$ cat src/rtl/vm_pkg.sv
// Shared vending-machine definitions: price and coin tables, controller state
// encoding and a constant-evaluable clog2 helper.
`default_nettype none

package vm_pkg;

    localparam int PKG_NUM_ITEMS = 4;
    localparam int PKG_NUM_COINS = 3;
    localparam int PKG_ITEM_IDX_BITS = $clog2(PKG_NUM_ITEMS);
    localparam int PKG_COIN_IDX_BITS = $clog2(PKG_NUM_COINS);

    localparam int unsigned ITEM_PRICE [PKG_NUM_ITEMS] = '{400, 500, 1200, 2500};
    // Coin values must ascend; the change dispenser relies on it.
    localparam int unsigned COIN_VALUE [PKG_NUM_COINS] = '{100, 500, 1000};

    typedef enum logic [0:0] {
        ST_IDLE   = 1'b0,
        ST_RETURN = 1'b1
    } vm_state_t;

    function automatic int vm_clog2(input int value);
        int result;
        result = 0;
        for (int v = value - 1; v > 0; v = v >> 1) begin
            result++;
        end
        return result;
    endfunction

    // Entries beyond the tables read as 0 so oversized parameterisations elaborate.
    function automatic int unsigned item_price(input int idx);
        if (idx < 0 || idx >= PKG_NUM_ITEMS) begin
            return 0;
        end
        return ITEM_PRICE[idx[PKG_ITEM_IDX_BITS-1:0]];
    endfunction

    function automatic int unsigned coin_value(input int idx);
        if (idx < 0 || idx >= PKG_NUM_COINS) begin
            return 0;
        end
        return COIN_VALUE[idx[PKG_COIN_IDX_BITS-1:0]];
    endfunction

endpackage

`default_nettype wire

$ cat src/rtl/vm_change_dispenser.sv
// Greedy change step: picks the largest coin not exceeding the remaining credit
// and returns the credit left after paying it out.
`default_nettype none

module vm_change_dispenser
    import vm_pkg::*;
#(
    parameter int NUM_COINS  = 3,
    parameter int TOTAL_BITS = 16
) (
    input  logic                  start,
    input  logic [TOTAL_BITS-1:0] remaining,
    output logic [NUM_COINS-1:0]  coin,
    output logic [TOTAL_BITS-1:0] remaining_next,
    output logic                  done
);

    localparam int CIDX_BITS = (vm_clog2(NUM_COINS) < 1) ? 1 : vm_clog2(NUM_COINS);

    logic [TOTAL_BITS-1:0] value [NUM_COINS];

    for (genvar g = 0; g < NUM_COINS; g++) begin : g_value
        assign value[g] = TOTAL_BITS'(coin_value(g));
    end

    always_comb begin
        coin           = '0;
        remaining_next = remaining;
        done           = 1'b0;
        if (start) begin
            // Ascending values: the last coin that fits is the largest one.
            for (int k = 0; k < NUM_COINS; k++) begin
                if (value[k[CIDX_BITS-1:0]] != '0 && value[k[CIDX_BITS-1:0]] <= remaining) begin
                    coin                  = '0;
                    coin[k[CIDX_BITS-1:0]] = 1'b1;
                    remaining_next        = remaining - value[k[CIDX_BITS-1:0]];
                end
            end
            done = (coin == '0);
        end
    end

endmodule

`default_nettype wire

$ cat src/rtl/vending_machine_stock.sv
// Vending controller with per-slot stock, restock, greedy change return,
// inactivity auto-return and over-limit coin rejection.
`default_nettype none

module vending_machine_stock
    import vm_pkg::*;
#(
    parameter int NUM_ITEMS      = 4,
    parameter int NUM_COINS      = 3,
    parameter int TOTAL_BITS     = 16,
    parameter int MAX_TOTAL      = 9900,
    parameter int STOCK_BITS     = 4,
    parameter int INIT_STOCK     = 5,
    parameter int TIMEOUT_CYCLES = 1000,
    localparam int IDX_BITS      = (vm_clog2(NUM_ITEMS) < 1) ? 1 : vm_clog2(NUM_ITEMS)
) (
    input  logic                  clk,
    input  logic                  reset_n,
    input  logic [NUM_COINS-1:0]  i_input_coin,
    input  logic [NUM_ITEMS-1:0]  i_select_item,
    input  logic                  i_trigger_return,
    input  logic                  i_restock_valid,
    input  logic [IDX_BITS-1:0]   i_restock_item,
    input  logic [STOCK_BITS-1:0] i_restock_qty,
    output logic [NUM_ITEMS-1:0]  o_available_item,
    output logic [NUM_ITEMS-1:0]  o_output_item,
    output logic [NUM_COINS-1:0]  o_return_coin,
    output logic [NUM_COINS-1:0]  o_coin_reject,
    output logic [TOTAL_BITS-1:0] o_current_total,
    output logic [NUM_ITEMS-1:0]  o_sold_out,
    output logic                  o_busy,
    output logic                  o_return_done
);

    localparam int CIDX_BITS = (vm_clog2(NUM_COINS) < 1) ? 1 : vm_clog2(NUM_COINS);
    localparam int TO_BITS   = (vm_clog2(TIMEOUT_CYCLES + 1) < 1) ? 1 : vm_clog2(TIMEOUT_CYCLES + 1);
    localparam logic [TO_BITS-1:0] TO_LAST = TO_BITS'((TIMEOUT_CYCLES > 0) ? TIMEOUT_CYCLES - 1 : 0);
    localparam logic [STOCK_BITS:0] STOCK_MAX = {1'b0, {STOCK_BITS{1'b1}}};

    vm_state_t             state, state_next;
    logic [TOTAL_BITS-1:0] credit, credit_next;
    logic [TO_BITS-1:0]    idle_count, idle_count_next;
    logic [NUM_ITEMS-1:0]  output_item_next, purchase;
    logic [NUM_COINS-1:0]  return_coin_next, coin_reject_next;
    logic                  return_done_next;

    logic [STOCK_BITS-1:0] stock [NUM_ITEMS];
    logic [TOTAL_BITS-1:0] price [NUM_ITEMS];
    logic [TOTAL_BITS-1:0] value [NUM_COINS];

    logic [NUM_ITEMS-1:0]  want, winner;
    logic [NUM_COINS-1:0]  coin_first;
    logic [TOTAL_BITS-1:0] sel_price, coin_amt;
    logic [TOTAL_BITS:0]   credit_plus;
    logic                  coin_any, select_any, coin_ok;
    logic                  idle_tick, timeout_hit, go_return;

    logic                  disp_start, disp_done;
    logic [NUM_COINS-1:0]  disp_coin;
    logic [TOTAL_BITS-1:0] disp_remaining;

    for (genvar gc = 0; gc < NUM_COINS; gc++) begin : g_coin
        assign value[gc] = TOTAL_BITS'(coin_value(gc));
    end

    for (genvar gi = 0; gi < NUM_ITEMS; gi++) begin : g_item
        logic [STOCK_BITS-1:0] count;
        logic                  restock_hit;
        logic [STOCK_BITS:0]   stock_sum;

        assign price[gi]            = TOTAL_BITS'(item_price(gi));
        assign stock[gi]            = count;
        assign o_sold_out[gi]       = (count == '0);
        assign o_available_item[gi] = (state == ST_IDLE) && (count != '0) && (credit >= price[gi]);

        // Only slots that exist can match, so out-of-range indices fall through.
        assign restock_hit = i_restock_valid && (i_restock_item == IDX_BITS'(gi));
        assign stock_sum   = {1'b0, count} - {{STOCK_BITS{1'b0}}, purchase[gi]}
                           + (restock_hit ? {1'b0, i_restock_qty} : '0);

        always_ff @(posedge clk) begin
            if (!reset_n) begin
                count <= STOCK_BITS'(INIT_STOCK);
            end else if (stock_sum > STOCK_MAX) begin
                count <= '1;
            end else begin
                count <= stock_sum[STOCK_BITS-1:0];
            end
        end
    end

    assign coin_any   = |i_input_coin;
    assign select_any = |i_select_item;
    assign want       = i_select_item & o_available_item;
    assign winner     = want & (~want + NUM_ITEMS'(1));
    assign coin_first = i_input_coin & (~i_input_coin + NUM_COINS'(1));

    always_comb begin
        sel_price = '0;
        for (int k = 0; k < NUM_ITEMS; k++) begin
            if (winner[k[IDX_BITS-1:0]]) begin
                sel_price = price[k[IDX_BITS-1:0]];
            end
        end
    end

    always_comb begin
        coin_amt = '0;
        for (int k = 0; k < NUM_COINS; k++) begin
            if (coin_first[k[CIDX_BITS-1:0]]) begin
                coin_amt = value[k[CIDX_BITS-1:0]];
            end
        end
    end

    assign credit_plus = {1'b0, credit} + {1'b0, coin_amt};
    assign coin_ok     = coin_any && (credit_plus <= (TOTAL_BITS + 1)'(MAX_TOTAL));
    assign idle_tick   = (state == ST_IDLE) && (credit != '0) && !coin_any && !select_any && !i_trigger_return;
    assign timeout_hit = (TIMEOUT_CYCLES != 0) && idle_tick && (idle_count == TO_LAST);
    assign go_return   = (i_trigger_return || timeout_hit) && (credit != '0);

    vm_change_dispenser #(
        .NUM_COINS  (NUM_COINS),
        .TOTAL_BITS (TOTAL_BITS)
    ) u_dispenser (
        .start          (disp_start),
        .remaining      (credit),
        .coin           (disp_coin),
        .remaining_next (disp_remaining),
        .done           (disp_done)
    );

    always_comb begin
        state_next       = state;
        credit_next      = credit;
        idle_count_next  = '0;
        purchase         = '0;
        output_item_next = '0;
        return_coin_next = '0;
        coin_reject_next = '0;
        return_done_next = 1'b0;
        disp_start       = 1'b0;
        case (state)
            ST_IDLE: begin
                if (coin_ok) begin
                    credit_next = credit_plus[TOTAL_BITS-1:0];
                end else if (coin_any) begin
                    coin_reject_next = coin_first;
                end
                // Purchase is judged on pre-coin credit; a return request wins over it.
                if (!go_return && winner != '0) begin
                    purchase         = winner;
                    output_item_next = winner;
                    credit_next      = credit_next - sel_price;
                end
                if (i_trigger_return && credit == '0) begin
                    return_done_next = 1'b1;
                end
                if (go_return) begin
                    state_next = ST_RETURN;
                end else if (idle_tick) begin
                    idle_count_next = idle_count + TO_BITS'(1);
                end
            end
            ST_RETURN: begin
                disp_start       = 1'b1;
                coin_reject_next = coin_first;
                // A residue no coin can pay out is dropped rather than stalling here.
                if (disp_done) begin
                    return_done_next = 1'b1;
                    credit_next      = '0;
                    state_next       = ST_IDLE;
                end else begin
                    return_coin_next = disp_coin;
                    credit_next      = disp_remaining;
                end
            end
            default: begin
                state_next = ST_IDLE;
            end
        endcase
    end

    always_ff @(posedge clk) begin
        if (!reset_n) begin
            state         <= ST_IDLE;
            credit        <= '0;
            idle_count    <= '0;
            o_output_item <= '0;
            o_return_coin <= '0;
            o_coin_reject <= '0;
            o_return_done <= 1'b0;
        end else begin
            state         <= state_next;
            credit        <= credit_next;
            idle_count    <= idle_count_next;
            o_output_item <= output_item_next;
            o_return_coin <= return_coin_next;
            o_coin_reject <= coin_reject_next;
            o_return_done <= return_done_next;
        end
    end

    assign o_current_total = credit;
    assign o_busy          = (state == ST_RETURN);

endmodule

`default_nettype wire
$ cat config.mk
export PLATFORM = asap7
export DESIGN_NAME = vending_machine_stock
export DESIGN_NICKNAME = d
export VERILOG_FILES = /design/src/rtl/vm_pkg.sv /design/src/rtl/vm_change_dispenser.sv /design/src/rtl/vending_machine_stock.sv
export SDC_FILE = /design/constraint.sdc
export NUM_CORES = 1
export LEC_CHECK = 0
export BUFFER_PORTS_ARGS = -buffer_cell BUFx2_ASAP7_75t_R
export CAP_MARGIN = 20
export CORE_ASPECT_RATIO = 0.5
export CORE_MARGIN = 2.5
export CORE_UTILIZATION = 55
export CORNER = TC
export DETAILED_ROUTE_END_ITERATION = 10
export GPL_ROUTABILITY_DRIVEN = 0
export PLACE_DENSITY_LB_ADDON = 0.12
export SYNTH_ARGS = -nofsm -noshare
export SYNTH_HDL_FRONTEND = slang
export SYNTH_SLANG_ARGS = --single-unit
$ cat constraint.sdc
# times in ps, capacitances in fF
create_clock -name clk -period 720 [get_ports clk]
set_input_delay 108 -clock clk [delete_from_list [all_inputs] [get_ports clk]]
set_output_delay 108 -clock clk [all_outputs]
set_load 0.5 [all_outputs]
==> impl_metrics.csv, run 1 <==
group,metric,value,unit
status,run_status,"complete, no violations",
floorplan,floorplan.rows,29,
power,switching_share,43.3,%
power,power_switching,356,uW
worst_setup_path,timing.setup.critical_path_class,"in -> reg",
floorplan,initial_core_util,57.8,%
worst_setup_path,critical_path.reg2reg.endpoint,"o_current_total[13]",
drt,wl_m4,197,um
logic_synthesis,synth.distinct_cells,41,
cts,cts_buffers,5,
power,power.combinational.fraction,76.2,%
logic_synthesis,ys.warnings.count,1,
drt,antenna_violating_nets_post_route,0,
global_routing,gr-max-usage-layer,"M2",
logic_synthesis,synth_most_common_cell,"INVx1",
logic_synthesis,synthTopCellsByArea,"DFFHQNx1, XNOR2x2, NAND2x1, AND2x2, OA21x2",
floorplan,core-area,128,um2
timing,slew_violations,0,
worst_setup_path,crit_end_category,"register",
power,power_frac_seq,17.6,%
logic_synthesis,synthesized_instance_count,639,
layout,layout_overhead_on_the_synthesized_area,9.72,%
worst_setup_path,cp_slowest_stage_delay,50,ps
drt,drt-m2-wl,674,um
power,peakVddDrop,0.00583,V
drt,wirelength,1750,um
timing,final_period_minus_worst_setup_slack,662,ps
worst_setup_path,timing.reg2reg.setup_slack,65,ps
logic_synthesis,ys_ff_latch,52,
global_routing,grt_use_total,7.18,%
drt,drt_drc_violations_left,0,
logic_synthesis,synth_seq_area_share,20.5,%
placed_design,numPortBuffers,50,
worst_setup_path,crit_chain,"BUFx2, OR2x6, NAND2x1, AO21x1, FAx1, BUFx6f, INVx1, AO221x1, AND4x1, OA211x2, NOR2x2, AO211x2, AO32x1, AND5x2, OR3x1, INVx1, FAx1, OR4x1, AO221x1, OA211x2, XNOR2x1, AO32x1",
worst_setup_path,timing.critical_path.depth,22,
layout,num-nets-final,725,
floorplan,fp.dieH,13.2,um
worst_setup_path,timing.rr.start,"o_current_total[2]",
timing,maxSlewHeadroom,64.0,%
global_routing,grtUsagem3,14.4,%
logic_synthesis,synthesis.area_per_instance,0.115,um2
power,p_leak,70.3,nW
cts,htree_levels,2,
global_routing,globalRoutem4Util,2.51,%
floorplan,die_x,21.4,um
logic_synthesis,top_ff_cell_synth,"DFFHQNx1",
drt,initialDrtViolationCount,145,
power,report.power.total,822,uW
logic_synthesis,synthArstFlopShare,0,%
flow_run,maxCapViolCount,0,
worst_setup_path,crit_required,778,ps
hold_path,worst_hold_path_type,"reg -> reg",
drt,vias_per_cell,7.73,
timing,setup_viol,0,
global_routing,grt_max_degree,28,
layout,antenna_diode_instance_count,0,
worst_setup_path,cpMaxStageDelayCell,"AO32x1",
cts,cts_resized,0,
global_routing,globalRoute.totalOverflow,0,
cts,cts_max_path_buffers,2,
cts,cts_sinks,52,
timing,rsz0062_at_grt,"no",
logic_synthesis,synth_area,73.8,um2
timing,worst_slew_pin_tran,115,ps
cts,cts_tree,"done",
power,power.density,10200,mW/mm2
timing,final.period_utilization,91.9,%
worst_setup_path,worstRegToRegCells,21,
logic_synthesis,ys_top_cells_by_count,"INVx1, DFFHQNx1, NAND2x1",
worst_setup_path,path_max_fanout,8,
layout,drive_gt1_share,41.5,%
drt,drt_pass1_iterations,4,
worst_setup_path,critical_path.n_buffers_inverters,4,
worst_setup_path,critical_path_arrival,719,ps
worst_setup_path,timing.critical_path.max_delay_family,"compound AO/OA/AOI/OAI gates",
cts,post-cts-setup-buffer-count,0,
global_routing,global_route_wire_length_before_repair,2680,um
timing,finalHoldViolations,0,
global_routing,use_m2,16.6,%
global_routing,vias_in_the_first_global_route,5249,
floorplan,io-pin-count,53,
worst_setup_path,critical_path.startpoint_type,"input port",
drt,wire_per_inst,2.32,um
cts,clk_transition_reported_paths,33,ps
drt,total_length_of_routed_m3_wires,842,um
timing,peak_clock_frequency_supported_by_timing,1510,MHz
timing,timing.clock.skew,5.05,ps
cts,clk_latency,61,ps
logic_synthesis,synth.top_cell.area_share,20.5,%
placed_design,detailed_place_hpwl,1400,um
drt,via_count,5833,
worst_setup_path,critPathLaunch,"i_input_coin[0]",
floorplan,design.die.area,282,um2
timing,setup_total_negative_slack,0,ps
worst_setup_path,worstSetupEndpoint,"o_current_total[13]",
cts,cts-root-buf,"BUFx4",
cts,postCtsHoldBufs,0,
logic_synthesis,synth_largest_area_cell,"DFFHQNx1",
power,power_report.internal_total,466,uW
power,p_clk_share,6.2,%
## layout make-up
class,instances,area (um2)
multi-input cells,480,53.1
fillers,727,46.7
flip-flops and latches,52,15.2
repair buffers,83,6.65
inverters,72,3.15
well taps,58,1.69
clock buffers,7,0.787
clock inverters,1,0.321
tie cells,2,0.0875
## cell families (layout without fill, tap and decap cells)
| kind of cell | Yosys count | after routing | synth area share (%) |
|---|---|---|---|
| flops | 52 | 52 | 20.5 |
| xor+xnor | 53 | 53 | 11.5 |
| simple gates | 267 | 267 | 33.3 |
| other cells | 1 | 2 | 0.0593 |
| buf+inv | 106 | 163 | 7.92 |
| fa+ha+maj | 24 | 24 | 5.45 |
| compound gates | 136 | 136 | 21.2 |
## tightest hold or removal path, stage by stage (launching register included)
cell and delay, ps:
DFFHQNx1 59, OAI21x1 10, AND3x1 17
## state kept, by name, summed over array words and instances, names as in the netlist
register,flops
idle_count,10
o_return_done,1
o_current_total,14
g_item.count,16
o_coin_reject,3
o_output_item,4
o_return_coin,3
o_busy,1
## power groups by stage
stage,clock [mW],sequential [mW],combinational [mW]
finish,0.0508,0.145,0.627
CTS,0.0517,0.145,0.624
detailed placement,0,0.149,0.622
floorplan,0,0.140,0.544
global route,0.0543,0.146,0.651
global placement,0,0.149,0.621
## per-stage QoR
| stage | cell area (um2) | hold slack (ps) | utilization [%] | setup WS, ps | instances |
|---|---|---|---|---|---|
| 2_1_floorplan | 74.7 | 64.4 | - | 0.424 | 640 |
| 3_3_place_gp | 79.9 | 66.1 | 62.5 | 2.13 | 747 |
| 3_5_place_dp | 79.9 | 67.1 | 62.5 | -3.49 | 747 |
| 4_1_cts | 81.0 | 66.1 | 63.4 | 61.2 | 755 |
| 5_1_grt | 81.0 | 66.6 | 63.4 | 40.4 | 755 |
| 6_report | 81.0 | 66.7 | 63.4 | 58.3 | 755 |
## cells in the final DEF, fill, tap and decap left out, types with 4 or more instances in the layout
| cell type | Yosys | layout |
|---|---|---|
| INVx1 | 72 | 72 |
| DFFHQNx1 | 52 | 52 |
| BUFx2 | 27 | 51 |
| NAND2x1 | 51 | 50 |
| AND2x2 | 46 | 46 |
| XNOR2x2 | 41 | 41 |
| AND3x1 | 40 | 40 |
| OA21x2 | 38 | 38 |
| AO21x1 | 32 | 32 |
| OR3x1 | 31 | 31 |
| BUFx3 | 5 | 31 |
| NOR2x1 | 29 | 28 |
| OR2x2 | 22 | 21 |
| AND4x1 | 17 | 17 |
| OR4x1 | 14 | 14 |
| OA211x2 | 14 | 14 |
| AO32x1 | 13 | 13 |
| MAJx2 | 12 | 12 |
| FAx1 | 12 | 12 |
| XOR2x2 | 11 | 11 |
| OAI21x1 | 10 | 10 |
| AOI21x1 | 7 | 7 |
| AND5x1 | 6 | 5 |
| AOI211x1 | 5 | 5 |
| NOR3x1 | 5 | 5 |
| BUFx4 | 0 | 5 |
| AO221x1 | 4 | 4 |
| OR5x1 | 4 | 4 |
| OA31x2 | 4 | 4 |
## how the worst min path moves through the flow
| stage | endpoint | cells after the start | slack, ps | startpoint |
|---|---|---|---|---|
| 2_1_floorplan | idle_count[2] | 2 | 64 | idle_count[2] |
| 3_3_place_gp | idle_count[2] | 2 | 66 | idle_count[2] |
| 3_5_place_dp | idle_count[2] | 2 | 67 | idle_count[2] |
| 4_1_cts | idle_count[2] | 2 | 66 | idle_count[2] |
| 5_1_grt | o_coin_reject[1] | 2 | 67 | i_input_coin[1] |
| 6_report | idle_count[2] | 2 | 67 | idle_count[2] |
## metal layers
layer  part of all wire (%)  up-vias
M1                        -     2284
M5                      2.1        0
M6                        0        0
M4                       11       43
M3                       48      391
M7                        0        -
M2                       38     3115
Note: power is estimated with default switching activity, not from simulation.
==> run 2: changes to the inputs <==
Settings changed: MAX_ROUTING_LAYER set to M5.
==> run 2 against run 1 <==
Global-route usage rose by 2.3 points. Clock power up 3%. Fmax down 0.29%. Flip-flop and latch count stayed put. Setup slack worse by 1.9 ps. Die area did not move. Non-clock buffer count is the same. Clock skew rose by 0.080 ps. Via count increased by 1.3%. Register-to-register slack got worse by 3 ps. Sequential power barely moved. Sequential share of layout area barely moved. Critical path type unchanged. Largest power group unchanged.
==> impl_metrics.csv, run 2 (synthesis gave the netlist of run 1 again) <==
group,metric,value,unit
status,run_status,"complete, no violations",
power,power_frac_seq,17.6,%
power,p_leak,70.3,nW
timing,slew_violations,0,
layout,layout_overhead_on_the_synthesized_area,9.76,%
worst_setup_path,timing.critical_path.depth,22,
floorplan,core-area,128,um2
global_routing,grt_use_total,9.45,%
floorplan,floorplan.rows,29,
worst_setup_path,worstRegToRegCells,21,
global_routing,grtUsagem3,14.9,%
worst_setup_path,path_max_fanout,8,
cts,cts-root-buf,"BUFx4",
placed_design,place.detailed.instances,747,
cts,cts_buffers,5,
worst_setup_path,cp_slowest_stage_delay,50,ps
layout,largest_register_ffs,16,
drt,initialDrtViolationCount,141,
global_routing,globalRoute.totalOverflow,0,
cts,clk_latency,62,ps
worst_setup_path,critical_path.startpoint_type,"input port",
global_routing,use_m2,16.5,%
power,power.combinational.fraction,76.1,%
layout,final_core_util,63.4,%
hold_path,worst_hold_path_type,"reg -> reg",
drt,wirelength,1780,um
layout,finish.instance_area,81.0,um2
cts,cts_resized,0,
drt,via_count,5908,
global_routing,global_route_wire_length_before_repair,2720,um
timing,finalHoldViolations,0,
timing,timing.clock.skew,5.13,ps
worst_setup_path,crit_required,781,ps
floorplan,fp.dieH,13.2,um
layout,drive_gt1_share,41.5,%
timing,worst_slew_pin_tran,113,ps
cts,post-cts-setup-buffer-count,0,
power,power_report.internal_total,466,uW
worst_setup_path,timing.setup.critical_path_class,"in -> reg",
cts,clk_transition_reported_paths,32,ps
worst_setup_path,timing.reg2reg.setup_slack,62,ps
worst_setup_path,crit_end_category,"register",
power,switching_share,43.6,%
cts,htree_levels,2,
global_routing,vias_in_the_first_global_route,5313,
cts,cts_sinks,52,
worst_setup_path,cpMaxStageDelayCell,"AO32x1",
layout,num-nets-final,725,
layout,finish.cell_count_without_fillers,755,
floorplan,die_x,21.4,um
timing,final.period_utilization,92.2,%
flow_run,maxCapViolCount,0,
layout,antenna_diode_instance_count,0,
drt,vias_per_cell,7.83,
worst_setup_path,crit_chain,"BUFx2, OR2x6, NAND2x1, AO21x1, FAx1, BUFx6f, INVx1, AO221x1, AND4x1, OA211x2, NOR2x2, AO211x2, AO32x1, AND5x2, OR3x1, INVx1, FAx1, OR4x1, AO221x1, OA211x2, XNOR2x1, AO32x1",
global_routing,globalRoutem4Util,2.48,%
cts,cts_max_path_buffers,2,
drt,antenna_violating_nets_post_route,0,
placed_design,detailed_place_hpwl,1410,um
power,power_switching,359,uW
floorplan,io-pin-count,53,
floorplan,design.die.area,282,um2
timing,final_period_minus_worst_setup_slack,664,ps
placed_design,numPortBuffers,50,
power,p_clk_share,6.3,%
timing,rsz0062_at_grt,"no",
layout,most_flops_register,"g_item.count",
timing,maxSlewHeadroom,64.6,%
cts,cts_tree,"done",
drt,wire_per_inst,2.35,um
floorplan,initial_core_util,57.8,%
layout,layout_common_cells,"INVx1, DFFHQNx1, NAND2x1, BUFx2, AND2x2",
placed_design,dpl-instance-area,79.9,um2
global_routing,gr-max-usage-layer,"M2",
drt,drt_drc_violations_left,0,
layout,final_common_cell,"INVx1",
drt,drt_pass1_iterations,4,
global_routing,grt_max_degree,28,
power,power.density,10200,mW/mm2
timing,peak_clock_frequency_supported_by_timing,1510,MHz
worst_setup_path,critical_path_arrival,724,ps
power,peakVddDrop,0.00546,V
hold_path,whs_path_depth,2,
cts,postCtsHoldBufs,0,
worst_setup_path,critical_path.n_buffers_inverters,4,
timing,setup_viol,0,
layout,final.fill_count,741,
worst_setup_path,timing.critical_path.max_delay_family,"compound AO/OA/AOI/OAI gates",
[run 2: changes by cell type in the layout (fill, tap and decap cells not counted)]
cell / delta
BUFx2: -1
CKINVDCx6p67: +1
CKINVDCx5p33: -1
INVx3: +1
[run 2: power groups by stage]
stage               Combinational (mW)  Sequential (mW)  Clock (mW)
floorplan                        0.544            0.140           0
global placement                 0.621            0.149           0
detailed placement               0.622            0.149           0
CTS                              0.624            0.145      0.0525
global route                     0.652            0.146      0.0551
finish                           0.628            0.145      0.0522
[run 2: through the flow]
step / setup slack, ps / TNS (ps) / power (mW) / hold slack, ps
3_3_place_gp: 1.80 / 0 / 0.770 / 66.1
3_5_place_dp: -4.45 / -6.87 / 0.771 / 66.3
2_1_floorplan: 0.424 / 0 / 0.684 / 64.4
6_report: 56.4 / 0 / 0.825 / 66.3
5_1_grt: 39.4 / 0 / 0.853 / 65.9
4_1_cts: 61.8 / 0 / 0.822 / 65.8
[run 2: area by class of cell]
type / count / area [um2] / area share [%]
multi-input cells: 480 / 53.1 / 65.6
flip-flops and latches: 52 / 15.2 / 18.7
repair buffers: 83 / 6.65 / 8.21
inverters: 72 / 3.15 / 3.89
well taps: 58 / 1.69 / 2.09
clock buffers: 6 / 0.714 / 0.882
clock inverters: 2 / 0.423 / 0.522
tie cells: 2 / 0.0875 / 0.108
[run 2: routing by layer]
layer  wire [um]  part of all wire [%]  vias to the layer above
M3           848                    48                      382
M4           205                    12                       51
M6             0                     0                        0
M2           684                    38                     3190
M7             0                     0                        -
M5            40                   2.3                        0
M1             -                     -                     2285
[run 2: final timing paths]
check,startpoint,to
worst max-delay path,i_input_coin[0],o_current_total[13]
worst min-delay path,idle_count[2],idle_count[2]
worst max register to register,o_current_total[2],o_current_total[13]
worst min register to register,idle_count[2],idle_count[2]
[run 2: tightest hold or removal path: cells and delay by family, from the launching register on]
| kind | cells | cell delay [ps] |
|---|---|---|
| AOI/OAI and AO/OA | 1 | 10 |
| DFF | 1 | 58 |
| and+or+nand+nor | 1 | 17 |
